<file path="config.mk">
export PLATFORM = asap7
export DESIGN_NAME = dat_read_wide
export DESIGN_NICKNAME = d
export VERILOG_FILES = /design/src/rtl/sdhci_dat_pkg.sv /design/src/rtl/crc16_read.sv /design/src/rtl/dat_read_wide.sv
export SDC_FILE = /design/constraint.sdc
export NUM_CORES = 1
export LEC_CHECK = 0
export BUFFER_PORTS_ARGS = -buffer_cell BUFx2_ASAP7_75t_R
export CORE_MARGIN = 1
export CORE_UTILIZATION = 30
export CORNER = BC
export CTS_BUF_LIST = BUFx8_ASAP7_75t_R BUFx16f_ASAP7_75t_R
export DETAILED_ROUTE_END_ITERATION = 6
export PLACE_DENSITY = 0.56
export SLEW_MARGIN = 20
export SYNTH_ARGS = -nofsm -noshare
export SYNTH_HDL_FRONTEND = slang
export SYNTH_SLANG_ARGS = --single-unit
</file>
<file path="constraint.sdc">
# times in ps, capacitances in fF
create_clock -name clk_i -period 415 [get_ports clk_i]
set_clock_uncertainty 10 [all_clocks]
set_input_delay 83 -clock clk_i [delete_from_list [all_inputs] [get_ports clk_i]]
set_output_delay 83 -clock clk_i [all_outputs]
set_load 1 [all_outputs]
</file>
<file path="src/rtl/sdhci_dat_pkg.sv">
// Shared types and constants for the SD DAT-line read path.
//   bus_width_e : DAT bus width selector (1, 4 or 8 active lanes)
//   dat_state_e : block reader FSM states
//   CRC16_POLY  : x^16 + x^12 + x^5 + 1, implicit x^16 term dropped
//   lane_mask   : active-lane mask for a bus width
//   lane_step   : bits of one byte delivered per lane cycle
package sdhci_dat_pkg;

  typedef enum logic [1:0] {
    BW1 = 2'd0,
    BW4 = 2'd1,
    BW8 = 2'd2
  } bus_width_e;

  typedef enum logic [2:0] {
    ST_IDLE       = 3'd0,
    ST_WAIT_START = 3'd1,
    ST_DAT        = 3'd2,
    ST_CRC        = 3'd3,
    ST_END_BIT    = 3'd4
  } dat_state_e;

  localparam logic [15:0] CRC16_POLY    = 16'h1021;
  localparam logic [3:0]  CRC_CYCLES_M1 = 4'd15;

  function automatic logic [7:0] lane_mask(input logic [1:0] bw);
    case (bw)
      BW4:     lane_mask = 8'h0F;
      BW8:     lane_mask = 8'hFF;
      default: lane_mask = 8'h01;
    endcase
  endfunction

  function automatic logic [3:0] lane_step(input logic [1:0] bw);
    case (bw)
      BW4:     lane_step = 4'd4;
      BW8:     lane_step = 4'd8;
      default: lane_step = 4'd1;
    endcase
  endfunction

endpackage

</file>
<file path="src/rtl/crc16_read.sv">
// Serial CRC16 for one DAT lane, MSB-first. Shifting the payload followed by
// its transmitted CRC leaves a zero residue when the lane is error free.
//   clk_i, rst_i : system clock, synchronous active-high reset
//   clr_i        : synchronous clear at the start of each block
//   en_i         : shift one bit this cycle
//   din_i        : lane bit
//   crc_o        : current remainder
module crc16_read
  import sdhci_dat_pkg::*;
(
  input  logic        clk_i,
  input  logic        rst_i,
  input  logic        clr_i,
  input  logic        en_i,
  input  logic        din_i,
  output logic [15:0] crc_o
);

  logic fb;

  assign fb = din_i ^ crc_o[15];

  always_ff @(posedge clk_i) begin
    if (rst_i || clr_i) begin
      crc_o <= '0;
    end else if (en_i) begin
      crc_o <= {crc_o[14:0], 1'b0} ^ (fb ? CRC16_POLY : 16'h0000);
    end
  end

endmodule

</file>
<file path="src/rtl/dat_read_wide.sv">
// SD DAT-line block reader: waits for the start bit, assembles received bytes
// into 32-bit words, checks per-lane CRC16 and the end bit, and sequences
// block_count blocks. Everything SD-side advances only on sd_clk_en_i.
//   clk_i, rst_i           : system clock, synchronous active-high reset
//   sd_clk_en_i            : SD bit-clock strobe
//   dat_i                  : DAT lanes
//   start_i, abort_i       : begin / cancel a transfer
//   block_size_i           : bytes per block
//   block_count_i          : blocks per transfer (0 reads one block)
//   bus_width_i            : bus_width_e
//   timeout_i              : enabled-cycle limit while waiting for a start bit
//   data_valid_o, data_o   : received word pulse (first byte in [7:0])
//   block_done_o, done_o   : end-of-block / end-of-transfer pulses
//   crc_err_o, end_bit_err_o, timeout_err_o : status, valid with the pulses
//
// state         | meaning
// --------------+-----------------------------------------------------
// ST_IDLE       | no transfer, waiting for start_i
// ST_WAIT_START | waiting for all active lanes low, timeout running
// ST_DAT        | receiving block payload
// ST_CRC        | receiving 16 CRC bits per lane, residual word flush
// ST_END_BIT    | checking end bit, next block or finish
module dat_read_wide
  import sdhci_dat_pkg::*;
#(
  parameter int MaxBlockBitSize = 12,
  parameter int BlockCountWidth = 16,
  parameter int DatWidth        = 8,
  parameter int TimeoutWidth    = 20
) (
  input  logic                       clk_i,
  input  logic                       rst_i,
  input  logic                       sd_clk_en_i,
  input  logic [DatWidth-1:0]        dat_i,
  input  logic                       start_i,
  input  logic                       abort_i,
  input  logic [MaxBlockBitSize-1:0] block_size_i,
  input  logic [BlockCountWidth-1:0] block_count_i,
  input  logic [1:0]                 bus_width_i,
  input  logic [TimeoutWidth-1:0]    timeout_i,
  output logic                       data_valid_o,
  output logic [31:0]                data_o,
  output logic                       block_done_o,
  output logic                       done_o,
  output logic                       crc_err_o,
  output logic                       end_bit_err_o,
  output logic                       timeout_err_o
);

  localparam int DatCntWidth = MaxBlockBitSize + 3;
  localparam logic [7:0] LaneExist = 8'((9'd1 << DatWidth) - 9'd1);

  dat_state_e state_q, state_d;

  logic                       adv;
  logic [7:0]                 dat_ext, mask, cur_byte, sh_q;
  logic [3:0]                 step;
  logic [2:0]                 bit_pos_q;
  logic                       byte_end;
  logic [1:0]                 byte_idx_q;
  logic [23:0]                wbuf_q;
  logic [BlockCountWidth-1:0] blk_cnt_q;
  logic [TimeoutWidth-1:0]    to_cnt_q;
  logic [TimeoutWidth:0]      to_next;
  logic [DatCntWidth-1:0]     dat_cnt_q, dat_len_m1;
  logic [3:0]                 crc_cnt_q;
  logic                       start_bit, to_hit, last_blk, crc_bad, end_bad, end_xfer;
  logic [DatWidth-1:0]        lane_crc_bad;
  logic [DatWidth-1:0][15:0]  crc_q;
  logic                       crc_clr, crc_en;

  // Reset and abort win over the strobe; gating here keeps every pulse quiet
  // in the cycle they are applied.
  assign adv      = sd_clk_en_i & ~abort_i & ~rst_i;
  assign dat_ext  = 8'(dat_i);
  assign mask     = lane_mask(bus_width_i) & LaneExist;
  assign step     = lane_step(bus_width_i);
  assign byte_end = ({1'b0, bit_pos_q} + step) == 4'd8;
  assign start_bit = (dat_ext & mask) == 8'h00;
  assign to_next  = {1'b0, to_cnt_q} + (TimeoutWidth + 1)'(1);
  assign to_hit   = to_next >= {1'b0, timeout_i};
  assign last_blk = blk_cnt_q == BlockCountWidth'(1);
  assign end_bad  = |(~dat_ext & mask);
  assign crc_bad  = |lane_crc_bad;
  assign end_xfer = last_blk | crc_bad | end_bad;

  always_comb begin
    case (bus_width_i)
      BW4:     dat_len_m1 = {2'b00, block_size_i, 1'b0} - DatCntWidth'(1);
      BW8:     dat_len_m1 = {3'b000, block_size_i} - DatCntWidth'(1);
      default: dat_len_m1 = {block_size_i, 3'b000} - DatCntWidth'(1);
    endcase
  end

  always_comb begin
    case (bus_width_i)
      BW4:     cur_byte = {sh_q[3:0], dat_ext[3:0]};
      BW8:     cur_byte = dat_ext;
      default: cur_byte = {sh_q[6:0], dat_ext[0]};
    endcase
  end

  assign crc_en  = adv & ((state_q == ST_DAT) | (state_q == ST_CRC));
  assign crc_clr = adv & (state_q != ST_WAIT_START) & (state_d == ST_WAIT_START);

  for (genvar g = 0; g < DatWidth; g++) begin : g_lane
    crc16_read u_crc (
      .clk_i (clk_i),
      .rst_i (rst_i),
      .clr_i (crc_clr),
      .en_i  (crc_en),
      .din_i (dat_i[g]),
      .crc_o (crc_q[g])
    );
    assign lane_crc_bad[g] = (|crc_q[g]) & mask[g];
  end

  always_ff @(posedge clk_i) begin
    if (rst_i) state_q <= ST_IDLE;
    else       state_q <= state_d;
  end

  always_comb begin
    state_d = state_q;
    if (abort_i) begin
      state_d = ST_IDLE;
    end else if (sd_clk_en_i) begin
      case (state_q)
        ST_IDLE:       if (start_i) state_d = ST_WAIT_START;
        ST_WAIT_START: begin
          if (start_bit)   state_d = ST_DAT;
          else if (to_hit) state_d = ST_IDLE;
        end
        ST_DAT:        if (dat_cnt_q == '0) state_d = ST_CRC;
        ST_CRC:        if (crc_cnt_q == '0) state_d = ST_END_BIT;
        ST_END_BIT:    state_d = end_xfer ? ST_IDLE : ST_WAIT_START;
        default:       state_d = ST_IDLE;
      endcase
    end
  end

  always_comb begin
    data_valid_o  = 1'b0;
    data_o        = 32'h0;
    block_done_o  = 1'b0;
    done_o        = 1'b0;
    crc_err_o     = 1'b0;
    end_bit_err_o = 1'b0;
    timeout_err_o = 1'b0;
    if (adv) begin
      case (state_q)
        ST_WAIT_START: begin
          if (!start_bit && to_hit) begin
            done_o        = 1'b1;
            timeout_err_o = 1'b1;
          end
        end
        ST_DAT: begin
          if (byte_end && byte_idx_q == 2'd3) begin
            data_valid_o = 1'b1;
            data_o       = {cur_byte, wbuf_q};
          end
        end
        ST_CRC: begin
          // Partial final word; unfilled bytes of wbuf_q are already zero.
          if (crc_cnt_q == CRC_CYCLES_M1 && byte_idx_q != 2'd0) begin
            data_valid_o = 1'b1;
            data_o       = {8'h00, wbuf_q};
          end
        end
        ST_END_BIT: begin
          block_done_o  = 1'b1;
          done_o        = end_xfer;
          crc_err_o     = crc_bad;
          end_bit_err_o = end_bad;
        end
        default: ;
      endcase
    end
  end

  always_ff @(posedge clk_i) begin
    if (rst_i) begin
      blk_cnt_q  <= '0;
      to_cnt_q   <= '0;
      dat_cnt_q  <= '0;
      crc_cnt_q  <= '0;
      bit_pos_q  <= '0;
      sh_q       <= '0;
      byte_idx_q <= '0;
      wbuf_q     <= '0;
    end else if (adv) begin
      case (state_q)
        ST_IDLE: begin
          if (start_i) begin
            blk_cnt_q  <= (block_count_i == '0) ? BlockCountWidth'(1) : block_count_i;
            to_cnt_q   <= '0;
            byte_idx_q <= '0;
            wbuf_q     <= '0;
          end
        end
        ST_WAIT_START: begin
          if (start_bit) begin
            dat_cnt_q <= dat_len_m1;
            bit_pos_q <= '0;
            sh_q      <= '0;
          end else begin
            to_cnt_q <= to_cnt_q + TimeoutWidth'(1);
          end
        end
        ST_DAT: begin
          sh_q      <= cur_byte;
          bit_pos_q <= bit_pos_q + step[2:0];
          if (byte_end) begin
            if (byte_idx_q == 2'd3) begin
              wbuf_q     <= '0;
              byte_idx_q <= '0;
            end else begin
              case (byte_idx_q)
                2'd0:    wbuf_q[7:0]   <= cur_byte;
                2'd1:    wbuf_q[15:8]  <= cur_byte;
                default: wbuf_q[23:16] <= cur_byte;
              endcase
              byte_idx_q <= byte_idx_q + 2'd1;
            end
          end
          if (dat_cnt_q == '0) crc_cnt_q <= CRC_CYCLES_M1;
          else                 dat_cnt_q <= dat_cnt_q - DatCntWidth'(1);
        end
        ST_CRC: begin
          if (crc_cnt_q == CRC_CYCLES_M1) begin
            wbuf_q     <= '0;
            byte_idx_q <= '0;
          end
          if (crc_cnt_q != '0) crc_cnt_q <= crc_cnt_q - 4'd1;
        end
        ST_END_BIT: begin
          if (!end_xfer) begin
            blk_cnt_q <= blk_cnt_q - BlockCountWidth'(1);
            to_cnt_q  <= '0;
          end
        end
        default: ;
      endcase
    end
  end

endmodule

</file>
==> flow_summary.toml <==
[status]
status = "finished with violations"
violations = "setup timing"

[min_path]
whs_path_depth = 3
min_path_type = "in2reg"

[routing]
ant_nets = 0
drt_first_pass_iters = 4
drt-wirelength-per-cell_um = 2.23
vias = 13500
drc = 0
routed_wl_um = 3890
drt_iter0_drc = 504
viasPerCell = 7.73

[clock_tree]
h-tree-depth = 1
clk_pin_slew_worst_paths_ps = 13
clock-root-buffer = "BUFx8"
cts-hold-fix-buffers = 0
cts-buffers-inserted = 14
cts.sinks = 222
clock_latency_ps = 67
clockBufferDepth = 3
cts_tree = "done"

[die]
die-area_um2 = 723
num_rows = 91
ios = 101
dieHeight_um = 26.9
initial_core_util = 0.305
core-area_um2 = 610
die_x_um = 26.9

[setup_path]
reg2regPathDepth = 9
max_stage_delay_ps = 46
crit_top_cell = "OR3x1"
crit_fanout = 4
startpoint_type = "flip-flop"
path_cells = "OR4x2 > OR3x2 > OR3x1 > AND3x1 > OR5x1 > OR3x1 > OA211x2 > OA21x2 > OAI21x1 > BUFx3"
crit_type = "reg2out"
critical_path_required_ps = 322
slowest_stage = "DFFHQNx2"
crit_arrival_ps = 346
end_kind = "output pin"

[place]
portBuffers = 100
place_congestion = 0.553
dp_hpwl_um = 2760
placed_area_um2 = 194

[final_layout]
syn2layout_area_growth_pct = 7.98
final_area_um2 = 201
nFillCells = 2734
nets = 1616
seq_area_um2 = 64.7
multi_input_area_um2 = 106
antenna_cells = 0
drive_gt1_frac = 0.337
fin_util = 0.329

[synth]
ys_types = 41
syn_area_um2 = 186
post_synth.cell_area_avg_um2 = 0.124
syn_nets = 1558
yosys_warnings = 1
synth_flop_cell = "DFFHQNx1"
yosysSeqAreaShare = 0.348
ys_ff_latch = 222
synth_cells = 1495
async_flop_share = 0

[timing]
period_minus_slack_ps = 439
setup_viol = 2
setup_slack_ps = -24.5
maxSlewHeadroom = 0.512
hold_viol_final = 0
rsz0062_at_grt = "true"
finalCritPeriodShare = 1.06
whs_ps = 32.7
worst_pin_slew_ps = 156
fmax_mhz = 2280
slew_viol_final = 0

[power_and_ir_drop]
fin_total_pwr_mw = 1.67
p_per_area_nw_per_um2 = 8330
irDropWorstVdd_uv = 3200
leakage_nw = 139

[global_routing]
grt_overflow = 0
grt_pass1_wl_um = 6170
grt_use_total = 0.0626
grt_pass1_vias = 12300
grt_max_degree = 115

[flow_run]
drv_cap = 0
[stage by stage]
| step | worst slack (ps) | setup TNS (ps) | std cells |
|---|---|---|---|
| 2_1_floorplan | 6.12 | 0 | 1495 |
| 3_3_place_gp | 14.8 | 0 | 1707 |
| 3_5_place_dp | 10.1 | 0 | 1707 |
| 4_1_cts | -25.8 | -49.0 | 1739 |
| 5_1_grt | -32.3 | -62.2 | 1742 |
| 6_report | -24.5 | -46.5 | 1742 |
[timing repair]
action,CTS,global route
setup buffers,9,2
setup endpoints to repair,2,6
gates resized for setup,10,1
pin swaps,5,1
[synth_stat cells (3+ instances only)]
cell	number	area, µm²
OR4x1	19	1.94
AND4x2	3	0.350
OR4x2	3	0.350
AND5x1	17	1.98
AO221x1	12	1.75
OA31x2	7	1.53
BUFx3	4	0.350
AO22x1	9	1.18
AND2x2	28	2.45
OR3x1	50	4.37
AND3x1	50	4.37
OR5x1	10	1.17
AND4x1	35	3.57
INVx1	156	6.82
NOR2x1	74	6.47
XOR2x2	7	1.12
OAI21x1	30	3.50
DFFHQNx1	222	64.7
BUFx2	99	7.22
XNOR2x2	43	6.90
AOI221x1	3	0.612
NAND2x1	203	17.8
OA21x2	48	4.90
NOR3x1	5	0.802
AOI21x1	28	3.27
OA211x2	174	20.3
AO32x1	22	2.57
AOI211x1	8	1.40
AO21x1	84	7.35
BUFx6f	5	0.729
OR2x2	24	2.10
[layout by cell type, fill, tap and decap left out, types with 30 or more instances in the layout]
master      n
AND3x1     49
AND4x1     35
AO21x1     84
BUFx2      98
BUFx3      42
DFFHQNx1  221
INVx1     155
NAND2x1   202
NOR2x1     73
OA211x2   174
OA21x2     48
OAI21x1    30
OR3x1      48
XNOR2x2    43
[critical path: cells and delay by family, from the launching register on]
kind	cells	cell delay (ps)
compound gates	3	58
buf+inv	1	14
flops	1	46
simple gates	6	163
[sequential cells by signal (all words and copies together) (netlist names)]
name	count
wbuf_q	24
blk_cnt_q	16
bit_pos_q	3
g_lane.u_crc.crc_o	128
dat_cnt_q	15
crc_cnt_q	4
byte_idx_q	2
sh_q	7
to_cnt_q	20
state_q	3
[layout make-up]
class,count,share of cell area
clock buffers,16,0.0234
clock inverters,7,0.00247
inverters,156,0.0341
multi-input cells,1009,0.529
flip-flops and latches,222,0.323
well taps,182,0.0264
repair buffers,150,0.0620
[final timing paths]
| check | startpoint | slack [ps] | endpoint |
|---|---|---|---|
| worst max-delay path | to_cnt_q[3] | -24 | done_o |
| worst min-delay path | block_count_i[15] | 33 | blk_cnt_q[15] |
| worst max register to register | dat_cnt_q[0] | 61 | dat_cnt_q[13] |
| worst min register to register | dat_cnt_q[7] | 37 | dat_cnt_q[7] |
[cells by family after synthesis]
| logic type | after synthesis | share of synthesized area |
|---|---|---|
| AND/OR/NAND/NOR | 524 | 0.259 |
| adder cells (fa/ha/maj) | 2 | 0.00141 |
| XOR/XNOR | 51 | 0.0441 |
| flip-flops | 222 | 0.348 |
| AO/OA/AOI/OAI | 432 | 0.266 |
| buffers and inverters | 264 | 0.0813 |
[power by group]
| group | total, mW | switching, mW | leakage, nW | internal (mW) |
|---|---|---|---|---|
| registers | 0.835 | 0.0116 | 36.6 | 0.824 |
| clock network | 0.624 | 0.299 | 5.02 | 0.325 |
| logic | 0.213 | 0.111 | 97.4 | 0.101 |
| total | 1.67 | 0.422 | 139 | 1.25 |
[layer usage]
layer  GRT usage  up-vias  wire length, µm
M3         0.124      544             1850
M5        0.0145        0              138
M6             0        0                0
M4       0.00895       77              202
M1             -     5363                -
M7             0        -                0
M2         0.156     7488             1700
No activity file was read; power rests on OpenSTA's default activity.
